**src/rtl/uart_cmd_pkg.sv**
```systemverilog
// Shared types and constants for the UART command decoder and its framed-byte helpers.
package uart_cmd_pkg;

  typedef enum logic [1:0] {
    StIdle    = 2'd0,
    StGetAddr = 2'd1,
    StGetData = 2'd2,
    StIssue   = 2'd3
  } state_e;

  localparam logic [1:0] ERR_NONE    = 2'd0;
  localparam logic [1:0] ERR_BAD_OP  = 2'd1;
  localparam logic [1:0] ERR_TIMEOUT = 2'd2;
  localparam logic [1:0] ERR_OVERRUN = 2'd3;

  localparam logic [7:0] DEFAULT_WR_OPCODE = 8'h57;
  localparam logic [7:0] DEFAULT_RD_OPCODE = 8'h52;

  typedef struct packed {
    logic       write;
    logic [7:0] addr;
    logic [7:0] wdata;
  } cmd_t;

endpackage

```
**src/rtl/byte_timeout_timer.sv**
```systemverilog
// Inter-byte watchdog: counts enabled cycles since the last clear and flags the terminal cycle.
module byte_timeout_timer #(
  parameter int unsigned LIMIT = 8680
) (
  input  logic clk_i,
  input  logic rst_i,
  input  logic enable_i,
  input  logic clear_i,
  output logic expired_o
);

  localparam int unsigned CntW = $clog2(LIMIT + 1);
  localparam logic [CntW-1:0] LastCnt = CntW'(LIMIT - 1);
  localparam logic [CntW-1:0] TermCnt = CntW'(LIMIT);

  logic [CntW-1:0] cnt_q, cnt_d;

  always_comb begin
    cnt_d = cnt_q;
    if (clear_i) begin
      cnt_d = '0;
    end else if (enable_i && (cnt_q != TermCnt)) begin
      cnt_d = cnt_q + CntW'(1);
    end
  end

  always_ff @(posedge clk_i or posedge rst_i) begin
    if (rst_i) begin
      cnt_q <= '0;
    end else begin
      cnt_q <= cnt_d;
    end
  end

  // High in the cycle whose closing edge takes the count to LIMIT.
  assign expired_o = enable_i && (cnt_q == LastCnt);

endmodule

```
**src/rtl/uart_cmd_decoder.sv**
```systemverilog
// Turns W/R byte frames from the UART receiver into single bus commands with error reporting.
module uart_cmd_decoder
  import uart_cmd_pkg::*;
#(
  parameter int unsigned TIMEOUT_CLKS = 8680,
  parameter logic [7:0]  WR_OPCODE    = DEFAULT_WR_OPCODE,
  parameter logic [7:0]  RD_OPCODE    = DEFAULT_RD_OPCODE
) (
  input  logic       clk_i,
  input  logic       rst_i,
  input  logic [7:0] rx_data_i,
  input  logic       rx_valid_i,
  output logic       cmd_valid_o,
  input  logic       cmd_ready_i,
  output logic       cmd_write_o,
  output logic [7:0] cmd_addr_o,
  output logic [7:0] cmd_wdata_o,
  output logic       err_pulse_o,
  output logic [1:0] err_code_o,
  output logic       busy_o
);

  state_e     state_q, state_d;
  cmd_t       cmd_q, cmd_d;
  logic       err_pulse_q, err_pulse_d;
  logic [1:0] err_code_q, err_code_d;

  logic in_wait;
  logic expired;
  logic handshake;
  logic decode_en;

  assign in_wait   = (state_q == StGetAddr) || (state_q == StGetData);
  assign handshake = (state_q == StIssue) && cmd_ready_i;
  // A byte arriving in the handshake cycle is the opcode of the next frame.
  assign decode_en = rx_valid_i && ((state_q == StIdle) || handshake);

  byte_timeout_timer #(
    .LIMIT(TIMEOUT_CLKS)
  ) u_timer (
    .clk_i    (clk_i),
    .rst_i    (rst_i),
    .enable_i (in_wait),
    .clear_i  (!in_wait || rx_valid_i),
    .expired_o(expired)
  );

  always_comb begin
    state_d     = state_q;
    cmd_d       = cmd_q;
    err_pulse_d = 1'b0;
    err_code_d  = err_code_q;

    unique case (state_q)
      StIdle: ;
      StGetAddr: begin
        if (rx_valid_i) begin
          cmd_d.addr = rx_data_i;
          if (cmd_q.write) begin
            state_d = StGetData;
          end else begin
            cmd_d.wdata = 8'h00;
            state_d     = StIssue;
          end
        end else if (expired) begin
          err_pulse_d = 1'b1;
          err_code_d  = ERR_TIMEOUT;
          state_d     = StIdle;
        end
      end
      StGetData: begin
        if (rx_valid_i) begin
          cmd_d.wdata = rx_data_i;
          state_d     = StIssue;
        end else if (expired) begin
          err_pulse_d = 1'b1;
          err_code_d  = ERR_TIMEOUT;
          state_d     = StIdle;
        end
      end
      StIssue: begin
        if (cmd_ready_i) begin
          state_d = StIdle;
        end else if (rx_valid_i) begin
          err_pulse_d = 1'b1;
          err_code_d  = ERR_OVERRUN;
        end
      end
      default: state_d = StIdle;
    endcase

    if (decode_en) begin
      if (rx_data_i == WR_OPCODE) begin
        cmd_d.write = 1'b1;
        state_d     = StGetAddr;
      end else if (rx_data_i == RD_OPCODE) begin
        cmd_d.write = 1'b0;
        state_d     = StGetAddr;
      end else begin
        err_pulse_d = 1'b1;
        err_code_d  = ERR_BAD_OP;
      end
    end
  end

  always_ff @(posedge clk_i or posedge rst_i) begin
    if (rst_i) begin
      state_q     <= StIdle;
      cmd_q       <= '0;
      err_pulse_q <= 1'b0;
      err_code_q  <= ERR_NONE;
    end else begin
      state_q     <= state_d;
      cmd_q       <= cmd_d;
      err_pulse_q <= err_pulse_d;
      err_code_q  <= err_code_d;
    end
  end

  assign cmd_valid_o = (state_q == StIssue);
  assign cmd_write_o = cmd_q.write;
  assign cmd_addr_o  = cmd_q.addr;
  assign cmd_wdata_o = cmd_q.wdata;
  assign err_pulse_o = err_pulse_q;
  assign err_code_o  = err_code_q;
  assign busy_o      = (state_q != StIdle);

  property p_cmd_stable;
    @(posedge clk_i) disable iff (rst_i)
      (cmd_valid_o && !cmd_ready_i) |=> (cmd_valid_o && $stable(cmd_q));
  endproperty
  a_cmd_stable: assert property (p_cmd_stable);

endmodule

```
**config.mk**
```make
export PLATFORM = ihp-sg13g2
export DESIGN_NAME = uart_cmd_decoder
export DESIGN_NICKNAME = d
export VERILOG_FILES = /design/src/rtl/uart_cmd_pkg.sv /design/src/rtl/byte_timeout_timer.sv /design/src/rtl/uart_cmd_decoder.sv
export SDC_FILE = /design/constraint.sdc
export NUM_CORES = 1
export LEC_CHECK = 0
export BUFFER_PORTS_ARGS = -buffer_cell sg13g2_buf_4
export CAP_MARGIN = 20
export CORE_ASPECT_RATIO = 1.1
export CORE_MARGIN = 24
export CORE_UTILIZATION = 50
export DETAILED_ROUTE_END_ITERATION = 8
export PLACE_DENSITY = 0.74
export SYNTH_ARGS = -nofsm -noshare
export SYNTH_HDL_FRONTEND = slang
export SYNTH_HIERARCHICAL = 1
export SYNTH_SLANG_ARGS = --single-unit
export TNS_END_PERCENT = 5
```
**constraint.sdc**
```tcl
create_clock -name clk_i -period 1.85 [get_ports clk_i]
set_input_delay 0.0925 -clock clk_i [delete_from_list [all_inputs] [get_ports clk_i]]
set_output_delay 0.0925 -clock clk_i [all_outputs]
set_load 0.005 [all_outputs]
```
==> Yosys cells after proc, flatten, opt, wreduce, memory -nomap -nowiden <==
Cells that the tools add are included.
{ "word_totals": {"ff_bits": 36, "latch_bits": 0, "ram_bits": 0, "rom_bits": 0, "in_bits": 12, "elab_cells": 68, "memories": 0} }
{ "op_classes": {"add_sub_neg": 1, "mul": 0, "n_div": 0, "magnitude_cmp": 0, "eq_ne": 10, "n_shift": 0, "mux": 33, "n_bitwise": 0, "reduce_logical": 17} }
{ "ops": {"columns": ["cell", "count"], "rows": [
  ["two-way mux 14 bit", 2],
  ["two-way mux 2 bit", 14],
  ["two-way mux 8 bit", 3],
  ["equality test 8 x 7 -> 1 bit (second input constant)", 2],
  ["one-hot mux 8 bit (2 select lines)", 1],
  ["adder 14 x 1 -> 14 bit (second input constant)", 1],
  ["equality test 14 bit (second input constant)", 1],
  ["inequality test 14 bit (second input constant)", 1],
  ["two-way mux 1 bit", 10],
  ["nonzero test 2 bit", 4],
  ["inequality test 2 bit (second input constant)", 3],
  ["one-hot mux 2 bit (3 select lines)", 1],
  ["equality test 2 bit (second input constant)", 2],
  ["logical AND 1 bit", 4],
  ["one-hot mux 2 bit (2 select lines)", 1],
  ["AND reduction 2 bit", 2],
  ["AND reduction 4 bit", 1],
  ["logical OR 1 bit", 3],
  ["equality test 2 x 1 -> 1 bit (second input constant)", 1],
  ["zero test 2 bit", 1],
  ["one-hot mux 1 bit (2 select lines)", 1],
  ["OR reduction 2 bit", 1],
  ["zero test 1 bit", 1]
]} }

==> Logic depth before layout (Yosys ltp) <==
Gate-level depths: netlist of the first run.
{ "logic_depth": {"ltp_word": 9, "mapped_depth": 9, "ltp_nobuf": 7} }

==> Hierarchy <==
The synthesis of the first run kept the hierarchy.
{ "modules_own_cells": {"columns": ["module", "n_inst", "cells_each", "area_per_inst_um2", "seq_area_each_um2"], "rows": [
  ["uart_cmd_decoder", 1, 98, 1897.5, 1077.8],
  ["byte_timeout_timer", 1, 74, 1279.2, 685.8]
]} }

==> Worst setup path before layout of the first run <==
Ideal clock, no wire load.
{ "synth_path": {"path_kind": "reg-to-reg", "start": "register state_q[1]", "end": "register cmd_q (netlist bit cmd_write_o)", "setup_time_ns": 0.123, "t_arrival_ns": 1.436, "t_required_ns": 1.727, "path_slack_ns": 0.291, "stages_incl_launch_ff": 10, "path_buffers": 2, "period_less_slack_ns": 1.559, "cell_sequence": "dfrbpq_1 > buf_8 > xor2_1 > nand4_1 > buf_4 > nor4_1 > nor3_1 > o21ai_1 > nand4_1 > nand4_1"} }
{ "synth_via": {"elab_chain_len": 5, "word_cells_on_any_way": 6} }
{ "synth_lines": {"columns": ["item", "line", "source"], "rows": [
  ["from (decl)", "uart_cmd_decoder.sv:23", "state_e state_q, state_d;"],
  ["from (signal assigned)", "uart_cmd_decoder.sv:108", "state_q <= StIdle;"],
  ["from (signal assigned)", "uart_cmd_decoder.sv:113", "state_q <= state_d;"],
  ["equality test 2 bit", "uart_cmd_decoder.sv:34", "assign handshake = (state_q == StIssue) && cmd_ready_i;"],
  ["logical AND 1 bit", "uart_cmd_decoder.sv:34", null],
  ["logical OR 1 bit *", "uart_cmd_decoder.sv:36", "assign decode_en = rx_valid_i && ((state_q == StIdle) || handshake);"],
  ["logical AND 1 bit *", "uart_cmd_decoder.sv:36", null],
  ["AND reduction 2 bit (no source line) *", null, null],
  ["to (signal assigned)", "uart_cmd_decoder.sv:114", "cmd_q <= cmd_d;"],
  ["to (decl)", "uart_cmd_decoder.sv:24", "cmd_t cmd_q, cmd_d;"]
]} }
Mark *: on every way between the ends. The rest lies on a longest branch, timed or not.
A chain may end at the register's enable or synchronous reset.

==> flow_summary.ini, run 1 <==
[status]
outcome = completed

[routing]
drt_iter0_drc = 67
drt_wl_total_um = 5680
vias = 1368
dr.pass1.iters = 4
ant_nets = 0
drc_errors = 0
wl_per_cell_um = 25.3
avgViaCountPerCell = 6.08

[sta]
period_share_pct = 79.0
finalSetupViolCount = 0
worst_pin_slew_ns = 0.339
drv_slew = 0
finalHoldViolations = 0
finClkSkew_ns = 0.00201
drv_fanout = 0
fin_hold_ws_ns = 0.0673
final.setup.tns_ns = 0
rsz0062_at_grt = false
fmax_ghz = 0.684
fin_crit_ns = 1.46
slew_headroom_pct = 86.5

[synth]
avgSynthCellArea_um2 = 18.5
ys_seq_area_share_pct = 55.5
postSynthCellCount = 172
syn-cell-area_um2 = 3180
ys_ff_latch = 36
synth_fp_nets = 184
synth_warnings = 4
synth.distinct_cells = 26

[grt]
grt_max_degree = 9
grt_pass1_vias = 1436
groute.usage.overall_pct = 5.17
grt_overflow = 0
antenna_found_initial = 0
grt_first_pass_wirelength_um = 9390

[floorplan]
die_w_um = 124
tap_cells = 0
std_cell_rows = 21
die_h_um = 132
dieArea_um2 = 16300
ioPinCount = 34
initial_core_util_pct = 52.8
core_um2 = 6020

[clock_tree]
worstSkewPairLatency_ns = 0.22
cts_made_buffers = 9
clock-sinks = 36
cts_resized = 0
cts_buffer_depth = 2
clk_pin_slew_ns = 0.04
cts_tree = done
cts_root_buffer = buf_4
cts_setup_buffers = 0
postCtsHoldBufs = 0
cts-htree-levels = 3

[min_path]
min_from = rx_data_i[3]
holdPathStages = 2
min_path_type = input port to register

[placement]
placed_area_um2 = 3630
io_buffers = 33
gp_congestion = 0.519
dpl.hpwl_um = 4550

[power_and_ir_drop]
power_density_nw_per_um2 = 587
p_total_mw = 2.22
vdd_drop_max_mv = 6.45
swShare_pct = 19.5
p_leak_nw = 162
p_int_mw = 1.79
power.clock.fraction_pct = 16.3
p_comb_share_pct = 21.4
power.switching_uw = 434
p_seq_share_pct = 62.3

[cells_and_area]
final_cell_area_um2 = 3780
num-nets-final = 235
antenna_cells = 0
drive_above_1_share_pct = 19.6
syn2layout_area_growth_pct = 19.1

[worst_setup_path]
cp-end-kind = register
reg2reg_slack_ns = 0.39
critPathMaxFanout = 6
startpoint_type = register
worstSetupStartpoint = u_timer/cnt_q[9]$_DFFE_PP0P_
critPathRequiredTime_ns = 1.95
rr_startpoint = u_timer/cnt_q[9]$_DFFE_PP0P_
r2r_cells = 7
worstPathArrival_ns = 1.56
path_class = register to register

[run]
max-cap-violations = 0
## synthesized netlist by cell type
| cell | instances | area [um^2] |
|---|---|---|
| xor2_1 | 3 | 43.5 |
| or4_1 | 2 | 29.0 |
| a22oi_1 | 10 | 108 |
| nand2_1 | 7 | 50.8 |
| nand3_1 | 5 | 45.4 |
| nand4_1 | 7 | 76.2 |
| buf_4 | 1 | 14.5 |
| nand2_2 | 1 | 10.9 |
| mux2_1 | 8 | 145 |
| nor2_1 | 16 | 116 |
| buf_8 | 4 | 94.3 |
| nand3b_1 | 2 | 25.4 |
| and2_1 | 3 | 27.2 |
| xnor2_1 | 12 | 174 |
| nor3_1 | 6 | 54.4 |
| dfrbpq_1 | 36 | 1760 |
| nor4_1 | 7 | 76.2 |
| inv_1 | 18 | 98.0 |
| o21ai_1 | 4 | 36.3 |
| buf_2 | 1 | 9.07 |
| and3_1 | 1 | 12.7 |
| a21oi_1 | 5 | 45.4 |
| nor2b_1 | 5 | 45.4 |
| nand2b_1 | 6 | 54.4 |
| buf_1 | 1 | 7.26 |
| nor2b_2 | 1 | 12.7 |
## final timing paths
| check | end |
|---|---|
| worst max-delay path | cmd_write_o$_DFFE_PP0P_ |
| worst min-delay path | cmd_addr_o[3]$_DFFE_PP0P_ |
| worst max register to register | cmd_write_o$_DFFE_PP0P_ |
| worst min register to register | err_code_o[1]$_DFF_PP0_ |
| max in group asynchronous | err_code_o[1]$_DFF_PP0_ |
| min in group asynchronous | u_timer/cnt_q[13]$_DFFE_PP0P_ |
## critical path, cell delays in order (launching register included)
cell      delay [ns]
dfrbpq_1        0.23
nor4_1          0.19
nand3b_1        0.15
nor4_1          0.29
nor3_1          0.09
o21ai_1         0.17
nand4_1         0.15
nand4_1         0.06
## power groups by stage
stage          Combinational, mW  Clock [mW]  Sequential [mW]
2_1_floorplan              0.215           0             1.38
3_3_place_gp               0.480           0             1.39
3_5_place_dp               0.492           0             1.39
4_1_cts                    0.488       0.371             1.39
5_1_grt                    0.530       0.408             1.40
6_report                   0.475       0.362             1.38
## registers in the layout, indices dropped and copies added, names as in the netlist
name           flops
state_q            2
u_timer/cnt_q     14
err_code_o         2
err_pulse_o        1
cmd_addr_o         8
cmd_wdata_o        8
cmd_write_o        1
## layout make-up
type,count,area (um^2)
multi-input cells,111,1190
clock buffers,9,131
inverters,18,98.0
flip-flops and latches,36,1760
repair buffers,47,581
clock inverters,4,21.8
fillers,308,2240
## placed cells by master (no fill, tap or decap)
cell type	synthesis	final
nand3b_1	2	2
a22oi_1	10	10
xnor2_1	12	12
buf_4	1	42
buf_1	1	14
nand4_1	7	7
nand2_1	7	7
o21ai_1	4	4
and2_1	3	3
dfrbpq_1	36	36
nand2b_1	6	6
nor2b_2	1	1
mux2_1	8	8
nand2_2	1	1
xor2_1	3	3
or4_1	2	2
nor4_1	7	7
nor2b_1	5	5
and3_1	1	1
a21oi_1	5	5
nand3_1	5	5
nor2_1	16	16
inv_1	18	22
nor3_1	6	6
## routing by layer
metal / up-vias / global-route usage (%) / wire length [um]
Metal4: 2 / 0 / 178
Metal1: 721 / - / -
Metal2: 606 / 12.8 / 2980
Metal5: - / 0 / 2
Metal3: 39 / 8.37 / 2520
## cell families after synthesis
logic type             after synthesis  share of synthesized area [%]
AO/OA/AOI/OAI                       19                           5.99
AND/OR/NAND/NOR                     69                           20.0
multiplexers                         8                           4.57
XOR/XNOR                            15                           6.85
flip-flops                          36                           55.5
buffers and inverters               25                           7.03
## stage by stage
stage / cells / util (%) / setup WS [ns]
after floorplan: 172 / - / 0.291
after global placement: 212 / 60.3 / 0.469
after detailed placement: 212 / 60.3 / 0.428
after CTS: 225 / 62.9 / 0.412
after global routing: 225 / 62.9 / 0.234
final: 225 / 62.9 / 0.389
Power figures use the tool's default switching activity.
==> run 2, diff against run 1 <==
Settings changed: ABC_AREA set to 1, PLACE_DENSITY 0.74 to 0.77.
Clock period 1.85 ns to 1.2 ns, I/O delays scaled along.
==> run 2 against run 1 <==
The run now ends with negative setup slack unresolved. Fmax grew 21%. Largest cell class unchanged. Via count is 17% higher. Clock skew increased by 0.0036 ns. Global-route usage barely moved. Flip-flop and latch count unchanged.
==> flow_summary.ini, run 2 <==
[power_and_ir_drop]
p_leak_nw = 166
vdd_drop_max_mv = 10.4
power_density_nw_per_um2 = 959

[floorplan]
die_w_um = 126
std_cell_rows = 22
initial_core_util_pct = 52.0
die_h_um = 134
dieArea_um2 = 16900
core_um2 = 6470
ioPinCount = 34
tap_cells = 0

[sta]
finalHoldViolations = 0
fin_crit_ns = 1.20
finalSetupViolCount = 1
fmax_ghz = 0.830
final.setup.tns_ns = -0.00456
finClkSkew_ns = 0.00560
worst_pin_slew_ns = 0.230
rsz0062_at_grt = true
period_share_pct = 100
setup_slack_ns = -0.00456
slew_headroom_pct = 90.8
drv_slew = 0
drv_fanout = 0

[synth]
syn-cell-area_um2 = 3360
ys_seq_area_share_pct = 52.5
synth_fp_nets = 241
ys_ff_latch = 36
synthTopCellsByCount = nand2_1 (49), dfrbpq_1 (36), inv_1 (29), nor2_1 (27), o21ai_1 (21)
synth_most_common_cell = nand2_1
avgSynthCellArea_um2 = 14.7
synth.distinct_cells = 22
yosys-top-cells-area = dfrbpq_1 (52%), nand2_1 (11%), nor2_1 (5.8%)
ys.flop_type = dfrbpq_1
synth_largest_area_cell = dfrbpq_1
synth_warnings = 4
synth_top_area_share_pct = 52.5
postSynthCellCount = 229

[status]
violations = negative setup slack
outcome = finished, violations left

[grt]
antenna_found_initial = 0
grt_overflow = 0
groute.usage.overall_pct = 5.20
grt_max_degree = 9
grt_pass1_vias = 1617
grt_first_pass_wirelength_um = 9500

[routing]
wl_metal2_um = 3400
dr.pass1.iters = 4
drt_iter0_drc = 46
drc_errors = 0
vias = 1598
wl_per_cell_um = 20.9
drt_wl_total_um = 6100
ant_nets = 0
metal4_length_um = 85
wl_metal3_um = 2610
avgViaCountPerCell = 5.47

[cells_and_area]
antenna_cells = 0
drive_above_1_share_pct = 29.1
final_cell_area_um2 = 4140
largest_reg_flops = 14
regArea_um2 = 1770
layout_commonest_cell = nand2_1
syn2layout_area_growth_pct = 23.1
final_cell_mix = nand2_1 (49), buf_4 (42), dfrbpq_1 (34), inv_1 (32), nor2_1 (27)
regMostFlops = u_timer/cnt_q
fillers = 346
num-nets-final = 302
multiInputGateArea_um2 = 1380

[worst_setup_path]
cp-end-kind = register
critPathRequiredTime_ns = 1.31
reg2reg_slack_ns = -0.005
path_class = register to register
critPathMaxFanout = 3
startpoint_type = register
worstPathArrival_ns = 1.32

[placement]
pre_cts_slack_ns = 0.0272
gp_congestion = 0.480
dpl.hpwl_um = 4880
io_buffers = 33
placed_area_um2 = 3960

[clock_tree]
cts_setup_buffers = 0
cts_buffer_depth = 2
cts_made_buffers = 9
cts-htree-levels = 3
worstSkewPairLatency_ns = 0.23
clk_pin_slew_ns = 0.04
cts_tree = done
clock-sinks = 36
cts_root_buffer = buf_4

[run]
max-cap-violations = 0

[min_path]
min_path_type = input port to register
## run 2: cell count changes after synthesis, moves of 10 or more
cell | before | now
inv_1 | 18 | 29
nand2_2 | 1 | 14
xnor2_1 | 12 | 1
nor2_1 | 16 | 27
nand2_1 | 7 | 49
o21ai_1 | 4 | 21
nor2_2 | 0 | 10
## run 2: final timing paths
check,startpoint,endpoint,cells past startpoint
setup / recovery,state_q[0]$_DFF_PP0_,cmd_write_o$_DFFE_PP0P_,14
hold / removal,rx_data_i[0],cmd_wdata_o[0]$_DFFE_PP0P_,3
setup reg to reg,state_q[0]$_DFF_PP0_,cmd_write_o$_DFFE_PP0P_,14
hold reg to reg,cmd_wdata_o[7]$_DFFE_PP0P_,cmd_wdata_o[7]$_DFFE_PP0P_,2
max in group asynchronous,rst_i,err_pulse_o$_DFF_PP0_,3
min in group asynchronous,rst_i,cmd_addr_o[6]$_DFFE_PP0P_,2
## run 2: cells by family (layout without fill, tap and decap cells)
group | after synthesis | in the layout | synth area share (%)
buffers and inverters | 37 | 100 | 6.75
flip-flops | 36 | 36 | 52.5
XOR/XNOR | 1 | 1 | 0.432
AND/OR/NAND/NOR | 127 | 127 | 32.7
AO/OA/AOI/OAI | 28 | 28 | 7.61
## run 2: per-stage QoR
step	power [mW]	util, %	cells	hold slack [ns]
after floorplan	2.78	-	229	0.166
after global placement	3.40	61.3	278	0.243
after detailed placement	3.43	61.3	278	0.246
after CTS	3.99	63.7	291	0.00526
after global routing	4.18	64.0	292	0.0111
final	3.97	64.0	292	0.0336
## run 2: worst max-delay path, stage by stage (launching register included)
cell and delay [ns]:
dfrbpq_1 0.19, xnor2_1 0.12, inv_2 0.04, inv_2 0.03
nor3_2 0.09, inv_2 0.06, nor4_2 0.14, nor2_1 0.07
nand2_1 0.04, nand2_1 0.06, nor2_2 0.08, nand2_2 0.07
nand2_2 0.04, nand2_2 0.04, nand2_1 0.03
## run 2: where the power goes
group / internal (mW) / total [mW] / switching, mW
Clock: 0.285 / 0.574 / 0.290
Sequential: 2.08 / 2.20 / 0.116
Combinational: 0.570 / 1.20 / 0.627
Total: 2.94 / 3.97 / 1.03
## run 2: final cells by class
class	instances	share of cell area (%)
timing repair buffer	51	15.0
inverter	36	5.18
clock inverter	4	0.526
clock buffer	9	3.16
multi-input combinational	156	33.4
sequential	36	42.7
## run 2: repair_timing
action                                 in CTS  in global routing
setup endpoints to repair                   0                  6
hold buffers                                0                  1
resized for setup                           0                  2
endpoints found under the hold margin       0                  1
## run 2: metal layers
metal / track usage (%) / vias up / share of wire, %
Metal5: 0 / - / 0
Metal4: 0 / 0 / 1.4
Metal3: 8.10 / 17 / 43
Metal2: 13.3 / 712 / 56
Metal1: - / 869 / -
